## src/rtl/banco_pkg.sv

```systemverilog
// Shared constants and state encoding for the register-bank write arbiter.
package banco_pkg;
   localparam int DATA_W   = 32;
   localparam int ADDR_W   = 5;
   localparam int NUM_REGS = 32;

   localparam logic [4:0] REG_ZERO = 5'd0;

   typedef enum logic {
      OCIOSO   = 1'b0,
      LIMPANDO = 1'b1
   } estado_e;
endpackage

```

## src/rtl/arbitro_rr2.sv

```systemverilog
// Two-requester round-robin grant; the pointer flips to the other side after each accepted transfer.
module arbitro_rr2 (
   input  logic clk_i,
   input  logic rst_i,
   input  logic v0_i,
   input  logic v1_i,
   input  logic advance_i,
   output logic g0_o,
   output logic g1_o
);
   logic ptr_q, ptr_d;

   // ptr_q=0 favours requester 0 under contention
   assign g0_o = v0_i & (~v1_i | ~ptr_q);
   assign g1_o = v1_i & (~v0_i |  ptr_q);

   always_comb begin
      ptr_d = ptr_q;
      if (advance_i) begin
         ptr_d = g0_o;
      end
   end

   always_ff @(posedge clk_i) begin
      if (rst_i) begin
         ptr_q <= 1'b0;
      end else begin
         ptr_q <= ptr_d;
      end
   end
endmodule

```

## src/rtl/arbitro_escrita_br.sv

```systemverilog
// Shares the register bank write port between the ALU and load paths, with a clear sweep and bypass flags.
module arbitro_escrita_br
   import banco_pkg::*;
#(
   parameter int DATA_W   = banco_pkg::DATA_W,
   parameter int ADDR_W   = banco_pkg::ADDR_W,
   parameter int NUM_REGS = banco_pkg::NUM_REGS
) (
   input  logic              ae_in_clk,
   input  logic              ae_in_rst,
   input  logic              ae_in_v0,
   output logic              ae_out_rdy0,
   input  logic [ADDR_W-1:0] ae_in_rd0,
   input  logic [DATA_W-1:0] ae_in_d0,
   input  logic              ae_in_v1,
   output logic              ae_out_rdy1,
   input  logic [ADDR_W-1:0] ae_in_rd1,
   input  logic [DATA_W-1:0] ae_in_d1,
   input  logic              ae_in_clr,
   output logic              ae_out_busy,
   output logic              ae_out_w_en,
   output logic [ADDR_W-1:0] ae_out_rd,
   output logic [DATA_W-1:0] ae_out_data,
   input  logic [ADDR_W-1:0] ae_in_rs,
   input  logic [ADDR_W-1:0] ae_in_rt,
   output logic              ae_out_pend_rs,
   output logic              ae_out_pend_rt,
   output logic [DATA_W-1:0] ae_out_fwd
);
   localparam logic [ADDR_W-1:0] ZERO_A  = ADDR_W'(REG_ZERO);
   localparam logic [ADDR_W-1:0] LAST_A  = ADDR_W'(NUM_REGS - 1);
   localparam logic [ADDR_W-1:0] FIRST_A = ADDR_W'(1);

   estado_e           state_q, state_d;
   logic [ADDR_W-1:0] cnt_q, cnt_d;
   logic              w_en_q, w_en_d;
   logic [ADDR_W-1:0] rd_q, rd_d;
   logic [DATA_W-1:0] data_q, data_d;
   logic              g0, g1, rdy0, rdy1, advance;

   arbitro_rr2 u_rr (
      .clk_i     (ae_in_clk),
      .rst_i     (ae_in_rst),
      .v0_i      (ae_in_v0),
      .v1_i      (ae_in_v1),
      .advance_i (advance),
      .g0_o      (g0),
      .g1_o      (g1)
   );

   always_comb begin
      state_d = state_q;
      cnt_d   = cnt_q;
      w_en_d  = 1'b0;
      rd_d    = rd_q;
      data_d  = data_q;
      rdy0    = 1'b0;
      rdy1    = 1'b0;
      case (state_q)
         OCIOSO: begin
            if (ae_in_clr) begin
               state_d = LIMPANDO;
            end else begin
               rdy0 = g0 & ~ae_in_rst;
               rdy1 = g1 & ~ae_in_rst;
               // r0 writes are accepted but never staged
               if (ae_in_v0 && rdy0 && ae_in_rd0 != ZERO_A) begin
                  w_en_d = 1'b1;
                  rd_d   = ae_in_rd0;
                  data_d = ae_in_d0;
               end else if (ae_in_v1 && rdy1 && ae_in_rd1 != ZERO_A) begin
                  w_en_d = 1'b1;
                  rd_d   = ae_in_rd1;
                  data_d = ae_in_d1;
               end
            end
         end
         LIMPANDO: begin
            w_en_d = 1'b1;
            rd_d   = cnt_q;
            data_d = '0;
            if (cnt_q == LAST_A) begin
               state_d = OCIOSO;
               cnt_d   = FIRST_A;
            end else begin
               cnt_d = cnt_q + FIRST_A;
            end
         end
         default: state_d = OCIOSO;
      endcase
   end

   assign advance = (ae_in_v0 & rdy0) | (ae_in_v1 & rdy1);

   always_ff @(posedge ae_in_clk) begin
      if (ae_in_rst) begin
         state_q <= OCIOSO;
         cnt_q   <= FIRST_A;
         w_en_q  <= 1'b0;
         rd_q    <= '0;
         data_q  <= '0;
      end else begin
         state_q <= state_d;
         cnt_q   <= cnt_d;
         w_en_q  <= w_en_d;
         rd_q    <= rd_d;
         data_q  <= data_d;
      end
   end

   assign ae_out_rdy0    = rdy0;
   assign ae_out_rdy1    = rdy1;
   assign ae_out_busy    = (state_q == LIMPANDO);
   assign ae_out_w_en    = w_en_q;
   assign ae_out_rd      = rd_q;
   assign ae_out_data    = data_q;
   assign ae_out_fwd     = data_q;
   assign ae_out_pend_rs = w_en_q && (rd_q == ae_in_rs) && (ae_in_rs != ZERO_A);
   assign ae_out_pend_rt = w_en_q && (rd_q == ae_in_rt) && (ae_in_rt != ZERO_A);
endmodule

```

## config.mk

```make
export PLATFORM = ihp-sg13g2
export DESIGN_NAME = arbitro_escrita_br
export DESIGN_NICKNAME = d
export VERILOG_FILES = /design/src/rtl/banco_pkg.sv /design/src/rtl/arbitro_rr2.sv /design/src/rtl/arbitro_escrita_br.sv
export SDC_FILE = /design/constraint.sdc
export NUM_CORES = 1
export LEC_CHECK = 0
export ABC_AREA = 1
export BUFFER_PORTS_ARGS = -buffer_cell sg13g2_buf_2
export CORE_MARGIN = 20
export CORE_UTILIZATION = 39
export CTS_CLUSTER_DIAMETER = 150
export DETAILED_ROUTE_END_ITERATION = 16
export PLACE_DENSITY = 0.69
export SYNTH_ARGS = -nofsm -noshare
export SYNTH_HDL_FRONTEND = slang
export SYNTH_SLANG_ARGS = --single-unit
export TNS_END_PERCENT = 5
```

## constraint.sdc

```tcl
create_clock -name ae_in_clk -period 1.9 [get_ports ae_in_clk]
set_input_delay 0.38 -clock ae_in_clk [delete_from_list [all_inputs] [get_ports ae_in_clk]]
set_output_delay 0.38 -clock ae_in_clk [all_outputs]
set_load 0.05 [all_outputs]
```

## ihp-sg13g2_excerpts/config.mk

```make
# Some lines of ihp-sg13g2/config.mk
# The design's config.mk overrides what is set with ?=.
export DONT_USE_CELLS += \
sg13g2_lgcp_1 \
sg13g2_sighold \
sg13g2_slgcp_1 \
sg13g2_dfrbp_2
export MIN_ROUTING_LAYER    ?= Metal2
export MAX_ROUTING_LAYER    ?= Metal5
```

## ihp-sg13g2_excerpts/tech.lef

```lef
# Some lines of ihp-sg13g2/lef/sg13g2_tech.lef
LAYER Metal1
  TYPE ROUTING ;
  DIRECTION HORIZONTAL ;
  PITCH 0.42 ;
  WIDTH 0.16 ;
END Metal1
LAYER Metal2
  TYPE ROUTING ;
  DIRECTION VERTICAL ;
  PITCH 0.48 ;
  WIDTH 0.20 ;
END Metal2
LAYER Metal3
  TYPE ROUTING ;
  DIRECTION HORIZONTAL ;
  PITCH 0.42 ;
  WIDTH 0.20 ;
END Metal3
LAYER Metal4
  TYPE ROUTING ;
  DIRECTION VERTICAL ;
  PITCH 0.48 ;
  WIDTH 0.20 ;
END Metal4
LAYER Metal5
  TYPE ROUTING ;
  DIRECTION HORIZONTAL ;
  PITCH 0.42 ;
  WIDTH 0.20 ;
END Metal5
# Some lines of ihp-sg13g2/lef/sg13g2_stdcell.lef
SITE CoreSite
  CLASS CORE ;
  SIZE 0.48 BY 3.78 ;
END CoreSite
```

## ihp-sg13g2_excerpts/setRC.tcl

```tcl
# Some lines of ihp-sg13g2/setRC.tcl
# kohm/um and pF/um, for estimates until the routed wires are extracted.
set_layer_rc -layer Metal2 -resistance 2.53519E-03 -capacitance 1.69121E-04
set_layer_rc -layer Metal3 -resistance 1.54329E-03 -capacitance 1.82832E-04
set_layer_rc -layer Metal4 -resistance 6.31424E-04 -capacitance 1.66454E-04
set_layer_rc -layer Metal5 -resistance 6.84051E-04 -capacitance 8.57431E-05
set_wire_rc -signal -resistance 2.07259E-03 -capacitance 1.73072E-04
set_wire_rc -clock -resistance 2.48603E-03 -capacitance 1.44812E-04
```

## ihp-sg13g2_excerpts/cells.lib

```liberty
/* Excerpt of the cell library that the flow read, with its values unchanged. Cells: for some kinds
   of gate, the type with the most instances after synthesis (run 1). It also covers part of the
   worst setup path after layout (run 1). Some of that path's arcs have their delay table, in full.
   The other tables are samples, cut to their first index points. Everything else is left out. */
/* ihp-sg13g2/lib/sg13g2_stdcell_typ_1p20V_25C.lib */
library (sg13g2_stdcell_typ_1p20V_25C) {
  delay_model : table_lookup;
  capacitive_load_unit (1,pf);
  leakage_power_unit : "1pW";
  time_unit : "1ns";
  voltage_unit : "1V";
  nom_temperature : 25;
  nom_voltage : 1.2;
  operating_conditions (sg13g2_stdcell_typ_1p20V_25C) {
    process : 1;
    temperature : 25;
    voltage : 1.2;
  }
  lu_table_template (TIMING_DELAY_7x7ds1) {
    variable_1 : input_net_transition;
    variable_2 : total_output_net_capacitance;
  }
  power_lut_template (passive_POWER_7x1ds1) {
    variable_1 : input_transition_time;
  }
  cell (sg13g2_buf_2) {
    area : 9.072;
    pin (X) {
      direction : "output";
      function : "A";
      timing () {
        related_pin : "A";
        timing_sense : positive_unate;
        timing_type : combinational;
        cell_fall (TIMING_DELAY_7x7ds1) {
          index_1 ("0.0186, 0.0966, 0.174, 0.3294, 0.6408, 1.263, 2.5074");
          index_2 ("0.001, 0.0468, 0.078, 0.1296, 0.216, 0.36, 0.6");
          values ( \
            "0.0610477, 0.122568, 0.157706, 0.215185, 0.311077, 0.470558, 0.736255", \
            "0.0973287, 0.160149, 0.195372, 0.252816, 0.348678, 0.508213, 0.773823", \
            "0.121182, 0.185907, 0.221283, 0.278717, 0.374545, 0.533945, 0.799671", \
            "0.154834, 0.224317, 0.259635, 0.317004, 0.4127, 0.572011, 0.837483", \
            "0.200369, 0.278554, 0.314848, 0.371552, 0.466412, 0.625818, 0.890958", \
            "0.25536, 0.348347, 0.386094, 0.442896, 0.537948, 0.696205, 0.961124", \
            "0.323575, 0.436744, 0.478766, 0.539276, 0.635419, 0.794093, 1.05872" \
          );
        }
      }
    }
    pin (A) {
      direction : "input";
      capacitance : 0.00261926;
      rise_capacitance : 0.002663;
      fall_capacitance : 0.00257552;
    }
  }
  cell (sg13g2_dfrbpq_1) {
    area : 48.9888;
    cell_leakage_power : 510.516;
    pin (Q) {
      direction : "output";
      function : "IQ";
    }
    pin (CLK) {
      direction : "input";
      capacitance : 0.00276968;
      rise_capacitance : 0.00296935;
      fall_capacitance : 0.00253673;
      internal_power () {
        rise_power (passive_POWER_7x1ds1) {
          index_1 ("0.0186, 0.0966, 0.174");
          values ( \
            "0.0110468, 0.0106605, 0.0106869" \
          );
        }
      }
    }
    pin (D) {
      direction : "input";
      capacitance : 0.00141962;
      rise_capacitance : 0.00140953;
      fall_capacitance : 0.00142972;
    }
    pin (RESET_B) {
      direction : "input";
      capacitance : 0.00508666;
      rise_capacitance : 0.00509659;
      fall_capacitance : 0.00507838;
    }
    ff (IQ,IQN) {
      clear : "RESET_B'";
      clocked_on : "CLK";
      next_state : "D";
    }
  }
  cell (sg13g2_inv_1) {
    area : 5.4432;
    cell_leakage_power : 63.0032;
    pin (Y) {
      direction : "output";
      function : "!(A)";
      timing () {
        related_pin : "A";
        timing_sense : negative_unate;
        timing_type : combinational;
        cell_fall (TIMING_DELAY_7x7ds1) {
          index_1 ("0.0186, 0.0966, 0.174, 0.3294, 0.6408, 1.263, 2.5074");
          index_2 ("0.001, 0.0234, 0.039, 0.0648, 0.108, 0.18, 0.3");
          values ( \
            "0.0198838, 0.0721482, 0.106608, 0.163526, 0.258838, 0.417664, 0.68239", \
            "0.0396842, 0.11785, 0.155482, 0.21366, 0.309006, 0.467732, 0.732414", \
            "0.0504068, 0.151895, 0.196172, 0.259858, 0.357974, 0.517016, 0.781368", \
            "0.0639681, 0.20284, 0.259958, 0.33725, 0.447722, 0.613551, 0.87889", \
            "0.0825663, 0.278092, 0.355484, 0.457674, 0.59548, 0.788178, 1.07181", \
            "0.10692, 0.382434, 0.493138, 0.633677, 0.820791, 1.06594, 1.40599", \
            "0.138582, 0.518518, 0.678865, 0.883179, 1.1421, 1.4823, 1.92415" \
          );
        }
      }
    }
    pin (A) {
      direction : "input";
      capacitance : 0.00286745;
      rise_capacitance : 0.0029192;
      fall_capacitance : 0.00281571;
    }
  }
  cell (sg13g2_nand2_1) {
    area : 7.2576;
    cell_leakage_power : 81.2456;
    pin (Y) {
      direction : "output";
      function : "!(A*B)";
      timing () {
        related_pin : "A";
        timing_sense : negative_unate;
        timing_type : combinational;
        cell_fall (TIMING_DELAY_7x7ds1) {
          index_1 ("0.0186, 0.0966, 0.174, 0.3294, 0.6408, 1.263, 2.5074");
          index_2 ("0.001, 0.0234, 0.039, 0.0648, 0.108, 0.18, 0.3");
          values ( \
            "0.0301493, 0.124142, 0.187883, 0.29313, 0.469409, 0.762919, 1.25192", \
            "0.0529312, 0.165599, 0.230177, 0.335584, 0.511926, 0.805905, 1.2946", \
            "0.0657727, 0.201198, 0.27019, 0.377409, 0.55381, 0.84744, 1.33675", \
            "0.083334, 0.257155, 0.338092, 0.455491, 0.636576, 0.930417, 1.41947", \
            "0.108238, 0.339725, 0.442995, 0.58445, 0.789091, 1.09727, 1.58804", \
            "0.142924, 0.458353, 0.594399, 0.778627, 1.03151, 1.38982, 1.91688", \
            "0.191579, 0.617376, 0.80621, 1.05328, 1.38733, 1.84044, 2.47157" \
          );
        }
      }
    }
    pin (A) {
      direction : "input";
      capacitance : 0.00288593;
      rise_capacitance : 0.00292764;
      fall_capacitance : 0.00284422;
    }
    pin (B) {
      direction : "input";
      capacitance : 0.00297812;
      rise_capacitance : 0.00309603;
      fall_capacitance : 0.0028602;
    }
  }
  cell (sg13g2_nor2_1) {
    area : 7.2576;
    cell_leakage_power : 82.9235;
    pin (Y) {
      direction : "output";
      function : "!(A+B)";
    }
    pin (A) {
      direction : "input";
      capacitance : 0.00304068;
      rise_capacitance : 0.00301218;
      fall_capacitance : 0.00306918;
    }
    pin (B) {
      direction : "input";
      capacitance : 0.00291906;
      rise_capacitance : 0.00299277;
      fall_capacitance : 0.00284534;
    }
  }
  cell (sg13g2_o21ai_1) {
    area : 9.072;
    cell_leakage_power : 126.64;
    pin (Y) {
      direction : "output";
      function : "!((A1+A2)*B1)";
    }
    pin (A1) {
      direction : "input";
      capacitance : 0.00337155;
      rise_capacitance : 0.00346418;
      fall_capacitance : 0.00327892;
    }
    pin (A2) {
      direction : "input";
      capacitance : 0.0033406;
      rise_capacitance : 0.00352754;
      fall_capacitance : 0.00315366;
    }
    pin (B1) {
      direction : "input";
      capacitance : 0.00320963;
      rise_capacitance : 0.00329962;
      fall_capacitance : 0.00311964;
    }
  }
}
```

### Cells and area after synthesis (run 1), for the excerpt's cell types

Cells by type
* nand2_1: count 65, area of all instances 471.7 sq um
* o21ai_1: count 63, area of all instances 571.5 sq um
* inv_1: count 51, area of all instances 277.6 sq um
* dfrbpq_1: count 45, area of all instances 2204.5 sq um
* nor2_1: count 42, area of all instances 304.8 sq um
* buf_2: count 4, area of all instances 36.3 sq um
* other types (21): count 131, area of all instances 1344.4 sq um
* total: count 401, area of all instances 5210.9 sq um

### Cell delays on the worst setup path of the routed design (run 1)

Loads are pin plus wire capacitance. Wire resistance can move a delay away from a plain table lookup.

* path kind: input-to-reg
* arrival at the input port: 0.3800 ns

Arcs
* buf_2: pins A to X, edge in and out fall to fall, input wire delay 0.0001 ns, input slew 0.0001 ns, fanout 2, load 0.0084 pF, arc delay 0.0623 ns, arrival at the output 0.4423 ns
* nor2_1: pins A to Y, edge in and out fall to rise, input wire delay 0.0001 ns, input slew 0.0250 ns, fanout 1, load 0.0054 pF, arc delay 0.0695 ns, arrival at the output 0.5119 ns
* nand3_1: pins B to Y, edge in and out rise to fall, input wire delay 0.0000 ns, input slew 0.0613 ns, fanout 4, load 0.0174 pF, arc delay 0.1696 ns, arrival at the output 0.6816 ns
* nand2_2: pins A to Y, edge in and out fall to rise, input wire delay 0.0001 ns, input slew 0.1635 ns, fanout 2, load 0.0108 pF, arc delay 0.0704 ns, arrival at the output 0.7521 ns
* nand2_2: pins A to Y, edge in and out rise to fall, input wire delay 0.0001 ns, input slew 0.0556 ns, fanout 1, load 0.0068 pF, arc delay 0.0518 ns, arrival at the output 0.8040 ns
* nand2_2: pins A to Y, edge in and out fall to rise, input wire delay 0.0001 ns, input slew 0.0383 ns, fanout 2, load 0.0112 pF, arc delay 0.0412 ns, arrival at the output 0.8452 ns
* buf_1: pins A to X, edge in and out rise to rise, input wire delay 0.0001 ns, input slew 0.0358 ns, fanout 3, load 0.0240 pF, arc delay 0.1244 ns, arrival at the output 0.9698 ns
* buf_1: pins A to X, edge in and out rise to rise, input wire delay 0.0002 ns, input slew 0.1040 ns, fanout 8, load 0.0457 pF, arc delay 0.2131 ns, arrival at the output 1.1831 ns
* buf_1: pins A to X, edge in and out rise to rise, input wire delay 0.0008 ns, input slew 0.1908 ns, fanout 5, load 0.0229 pF, arc delay 0.1726 ns, arrival at the output 1.3564 ns
* inv_1: pins A to Y, edge in and out rise to fall, input wire delay 0.0002 ns, input slew 0.1013 ns, fanout 3, load 0.0133 pF, arc delay 0.0841 ns, arrival at the output 1.4407 ns
* nor2_2: pins B to Y, edge in and out fall to rise, input wire delay 0.0001 ns, input slew 0.0627 ns, fanout 4, load 0.0168 pF, arc delay 0.0960 ns, arrival at the output 1.5368 ns
* nand2_1: pins A to Y, edge in and out rise to fall, input wire delay 0.0003 ns, input slew 0.0902 ns, fanout 1, load 0.0054 pF, arc delay 0.0730 ns, arrival at the output 1.6101 ns
* nand2_1: pins B to Y, edge in and out fall to rise, input wire delay 0.0001 ns, input slew 0.0534 ns, fanout 1, load 0.0032 pF, arc delay 0.0449 ns, arrival at the output 1.6551 ns

* data arrival time: 1.6551 ns
* data required time: 2.0054 ns
* setup slack: 0.3503 ns

==> results of run 1 <==
layout make-up:
cell class / count / area, µm² / area share
Multi-Input combinational cell: 252 / 2240 / 0.324
Sequential cell: 45 / 2200 / 0.318
Timing Repair Buffer: 195 / 1720 / 0.248
Tie cell: 45 / 327 / 0.0472
Inverter: 52 / 285 / 0.0412
Clock buffer: 9 / 131 / 0.0189
Clock inverter: 3 / 16.3 / 0.00236
cells in the final DEF (no fill, tap or decap), drive strengths merged:
| cell | count |
|---|---|
| a221oi | 1 |
| o21ai | 63 |
| nor3 | 3 |
| a22oi | 2 |
| xor2 | 4 |
| tiehi | 45 |
| or4 | 2 |
| nor2b | 3 |
| nand2 | 70 |
| xnor2 | 4 |
| nor4 | 2 |
| dfrbpq | 45 |
| nand3 | 9 |
| inv | 55 |
| a21oi | 12 |
| nand2b | 2 |
| buf | 204 |
| nor2 | 73 |
| nand3b | 2 |
critical path, stage by stage:
cell,delay (ns)
buf_2,0.06
nor2_1,0.07
nand3_1,0.17
nand2_2,0.07
nand2_2,0.05
nand2_2,0.04
buf_1,0.12
buf_1,0.21
buf_1,0.17
inv_1,0.08
nor2_2,0.10
nand2_1,0.07
nand2_1,0.04
flip-flops by register name, indices dropped and copies added, names as in the netlist:
name         count
ae_out_data     32
u_rr.ptr_q       1
cnt_q            5
ae_out_rd        5
ae_out_busy      1
ae_out_w_en      1
synth_stat cells, types with 3 or more instances:
| master | n |
|---|---|
| a21oi_1 | 11 |
| buf_1 | 40 |
| buf_2 | 4 |
| buf_8 | 5 |
| dfrbpq_1 | 45 |
| inv_1 | 51 |
| nand2_1 | 65 |
| nand2_2 | 5 |
| nand3_1 | 9 |
| nor2_1 | 42 |
| nor2_2 | 31 |
| nor3_1 | 3 |
| o21ai_1 | 63 |
| xnor2_1 | 4 |
| xor2_1 | 4 |
power by group:
group / internal (mW) / switching (mW)
Sequential: 1.36 / 0.0423
Combinational: 0.194 / 0.391
Clock: 0.179 / 0.203
logic make-up (layout without fill, tap and decap cells):
logic type,after synthesis,after routing,share of synthesized area
compound gates,78,78,0.139
xor+xnor,8,8,0.0223
buf+inv,103,259,0.146
flops,45,45,0.423
other cells,1,45,0.00139
simple gates,166,166,0.269
routing by layer:
| metal | up-vias | wire length [µm] |
|---|---|---|
| Metal2 | 1199 | 7090 |
| Metal3 | 29 | 6250 |
| Metal5 | - | 0 |
| Metal1 | 1605 | - |
| Metal4 | 0 | 126 |
final timing paths:
check	startpoint	to
worst max-delay path	ae_in_rd0[0]	ae_out_rd[4]
worst min register to register	ae_out_data[24]	ae_out_data[24]
worst max register to register	u_rr.ptr_q	ae_out_rd[4]
worst min-delay path	ae_out_data[24]	ae_out_data[24]
==> flow_metrics.tcl, run 1 <==
set metrics [dict create \
    clock-sinks 45 \
    post_cts.repair.setup_buffers 0 \
    path_clk_slew_ns 0.05 \
    hold_path_class "reg -> reg" \
    reg2reg_slack_ns 0.47 \
    powerDensity_mw_per_mm2 343 \
    clockBufferDepth 2 \
    rows 29 \
    grt_max_degree 9 \
    antenna_found_initial 0 \
    cts_root_buf "buf_4" \
    drv_fanout 0 \
    io_pins 164 \
    synth-seq-cells 45 \
    rsz0062_at_grt "no" \
    yosysTopAreaCellShare 0.423 \
    synth_top_area_cell "dfrbpq_1" \
    nets 689 \
    ff2ff_path_depth 12 \
    tightest_slew_ns 0.361 \
    use_metal2 0.174 \
    placed_area_mm2 0.00677 \
    criticalPathCategory "in -> reg" \
    numCtsBuffers 9 \
    vdd_drop_max_v 0.00482 \
    fin_setup_tns_ns 0 \
    track_usage 0.0733 \
    htree_levels 3 \
    cts_hold_buf 0 \
    drive_above_1_share 0.358 \
    hpwl_mm 11.7 \
    final_antenna_net_count 0 \
    cp.required_ns 2.01 \
    gp_congestion 0.564 \
    maxCapViolCount 0 \
    wirelength_mm 13.5 \
    avgSynthCellArea_um2 13.0 \
    synth.distinct_cells 27 \
    tap_cells 0 \
    post_cts_resize_count 0 \
    drv_slew 0 \
    dp_slack_ns 0.103 \
    first_global_vias 3004 \
    fin_worst_skew_ns 0.00408 \
    synthTopCellsByArea "dfrbpq_1 42%, o21ai_1 11%, nand2_1 9.1%" \
    hold_violations 0 \
    die_h_um 156 \
    first_iter_violations 116 \
    status "finished, final reports clean" \
    fin_crit_ns 1.55 \
    grt_pass1_wl_mm 19.7 \
    gr-total-overflow 0 \
    grt_use_metal3 0.123 \
    syn_inst 401 \
    synthFlopType "dfrbpq_1" \
    syn_area_mm2 0.00521 \
    drc 0 \
    die_area_mm2 0.0242 \
    path_max_fanout 8 \
    stdcell_area_mm2 0.00692 \
    power_mw 2.37 \
    total_leakage_power_nw 388 \
    hold-worst-slack_ns 0.316 \
    n_fill_cell 776 \
    setup_viol 0 \
    routedWlPerCell_um 22.4 \
    finalNonFillerCells 601 \
    port_buffers 163 \
    setup_slack_ns 0.350 \
    syn2layout_area_growth_pct 32.8 \
    yosysSeqAreaShare 0.423 \
    clk_latency_ns 0.22 \
    start_util 0.413 \
    grt_busiest_layer "Metal2" \
    die_x_um 156 \
    num_vias 2833 \
    dp_cells 589 \
    grt_use_metal4 0.00134 \
    worst_setup_path_end_kind "register" \
    arrival_ns 1.66 \
    hold-path-cell-count 2 \
    yosysWarnings 1 \
    fin_util 0.548 \
    start_kind "input pin" \
    timing.fmax_mhz 645 \
    coreArea_mm2 0.0126 \
    drt_pass1_iterations 4 \
    slew_headroom 0.856 \
    period_share 0.816 \
    cts_tree "built" \
    antennaDiodeCount 0 \
    vias_per_cell 4.71 \
]
Note: power is estimated with default switching activity, not from simulation.
==> inputs of run 2 (changes only) <==
--- a/config.mk
+++ b/config.mk
@@ -11,7 +11,7 @@
 export CORE_UTILIZATION = 39
 export CTS_CLUSTER_DIAMETER = 150
 export DETAILED_ROUTE_END_ITERATION = 16
-export PLACE_DENSITY = 0.69
+export PLACE_DENSITY = 0.72
 export SYNTH_ARGS = -nofsm -noshare
 export SYNTH_HDL_FRONTEND = slang
 export SYNTH_SLANG_ARGS = --single-unit
==> constraint.sdc (replaced) <==
create_clock -name ae_in_clk -period 1.3 [get_ports ae_in_clk]
set_input_delay 0.26 -clock ae_in_clk [delete_from_list [all_inputs] [get_ports ae_in_clk]]
set_output_delay 0.26 -clock ae_in_clk [all_outputs]
set_load 0.05 [all_outputs]
==> run 2 against run 1 <==
  * Wire length down 2.1%
  * Sequential cell count unchanged
  * Combinational power up 49%
  * Core utilization up 1.3 points
  * Power up 48%
  * Clock power up 49%
  * Cell area up 2.3%
  * Sequential share of layout area down 0.65 points
  * Register-to-register slack worse by 0.31 ns
  * Critical path type is now reg -> out
  * Largest cell class unchanged
  * Highest routed layer unchanged
==> flow_metrics.tcl, run 2 (synthesized netlist as in run 1, its figures left out) <==
set metrics [dict create \
    status "finished, final reports clean" \
    vias_per_cell 4.82 \
    reg2reg_to "cnt_q[4]" \
    fin_worst_skew_ns 0.00631 \
    num_vias 2912 \
    rsz0062_at_grt "no" \
    wl_metal2_mm 6.99 \
    fin_crit_ns 1.22 \
    powerDensity_mw_per_mm2 494 \
    period_share 0.936 \
    wl_metal4_um 145 \
    grt_max_degree 9 \
    numCtsBuffers 9 \
    clk_latency_ns 0.23 \
    path_clk_slew_ns 0.04 \
    die_area_mm2 0.0242 \
    drt_pass1_iterations 4 \
    port_buffers 163 \
    gr-total-overflow 0 \
    setup_viol 0 \
    rows 29 \
    final_antenna_net_count 0 \
    grt_pass1_wl_mm 19.0 \
    holdPathEnd "ae_out_rd[0]" \
    start_kind "register" \
    worst_setup_path_end_kind "output port" \
    clockBufferDepth 2 \
    clock-sinks 45 \
    track_usage 0.0711 \
    routedWlPerCell_um 21.8 \
    hold-path-cell-count 4 \
    htree_levels 3 \
    stdcell_area_mm2 0.00708 \
    hpwl_mm 11.4 \
    drv_slew 0 \
    nets 692 \
    reg2reg_slack_ns 0.16 \
    total_leakage_power_nw 378 \
    cp.required_ns 1.04 \
    gp_congestion 0.569 \
    hold_violations 0 \
    n_fill_cell 778 \
    path_max_fanout 5 \
    arrival_ns 0.96 \
    drv_fanout 0 \
    coreArea_mm2 0.0126 \
    first_global_vias 2923 \
    fin_util 0.561 \
    die_h_um 156 \
    vdd_drop_max_v 0.00578 \
    criticalPathCategory "reg -> out" \
    wirelength_mm 13.2 \
    ff2ff_path_depth 9 \
    drc 0 \
    cts_root_buf "buf_4" \
    start_util 0.413 \
    drive_above_1_share 0.386 \
    reg2reg_from "ae_out_busy" \
    tap_cells 0 \
    largest_register_ffs 32 \
    timing.fmax_mhz 822 \
    first_iter_violations 143 \
    io_pins 164 \
    cts_tree "built" \
    hold_path_class "in -> reg" \
    antennaDiodeCount 0 \
    maxCapViolCount 0 \
    cts_hold_buf 0 \
    slew_headroom 0.930 \
    layout_common_cells "171 x buf_2, 65 x nand2_1, 63 x o21ai_1" \
    antenna_found_initial 0 \
    syn2layout_area_growth_pct 35.9 \
    die_x_um 156 \
    metal3_length_mm 6.05 \
    critPathLaunch "ae_out_rd[3]" \
    hp-start "ae_in_rst" \
    layout_commonest_cell "buf_2" \
    placed_area_mm2 0.00688 \
    tightest_slew_ns 0.174 \
]
-- run 2: worst max path at each step --
stage,end,slack [ns],cells past startpoint
after floorplan,ae_out_pend_rt,-0.24,3
after global placement,ae_out_data[29],0.04,10
after detailed placement,ae_out_data[8],-0.03,10
after CTS,ae_out_pend_rt,0.001,5
after global routing,ae_out_pend_rt,0.01,5
final,ae_out_pend_rs,0.08,4
-- run 2: per-stage QoR --
step / cells / total power, mW / setup TNS, ns / hold WS, ns / worst slack [ns]
2_1_floorplan: 445 / 2.67 / -0.237 / 0.280 / -0.237
6_report: 604 / 3.50 / 0 / 0.235 / 0.0833
3_5_place_dp: 591 / 2.95 / -0.0267 / 0.309 / -0.0267
5_1_grt: 604 / 3.64 / 0 / 0.230 / 0.00959
4_1_cts: 603 / 3.52 / 0 / 0.225 / 0.00131
3_3_place_gp: 591 / 2.94 / 0 / 0.302 / 0.0372
-- run 2: area by class of cell --
type / count / area (µm²) / area share
sequential: 45 / 2210 / 0.312
multi-input combinational: 252 / 2260 / 0.319
clock buffer: 9 / 131 / 0.0184
inverter: 52 / 287 / 0.0405
tie: 45 / 327 / 0.0461
clock inverter: 3 / 16.3 / 0.00231
timing repair buffer: 198 / 1850 / 0.261
-- run 2: what timing repair did --
| item | in CTS | in global routing |
|---|---|---|
| setup endpoints to repair | 2 | 3 |
| resized for setup | 2 | 8 |
| setup buffers | 0 | 1 |
| pin swaps | 0 | 4 |
| endpoints found under the hold margin | 0 | 0 |
-- run 2: critical path, stage by stage (launching register included) --
cell and delay [ns]:
dfrbpq_1 0.24, or4_1 0.12, a21oi_1 0.07, nor4_2 0.16, buf_8 0.13
-- run 2: routing by layer --
layer   vias to the layer above  GRT usage  part of all wire
Metal1                     1618          -                 -
Metal2                     1254      0.179              0.53
Metal3                       40      0.114              0.46
Metal4                        0          0             0.011
Metal5                        -          0                 0
-- run 2: power breakdown --
part	switching (mW)	total, mW	internal [mW]
combinational	0.572	0.872	0.301
clock	0.308	0.569	0.261
sequential	0.0641	2.06	1.99
total	0.943	3.50	2.55
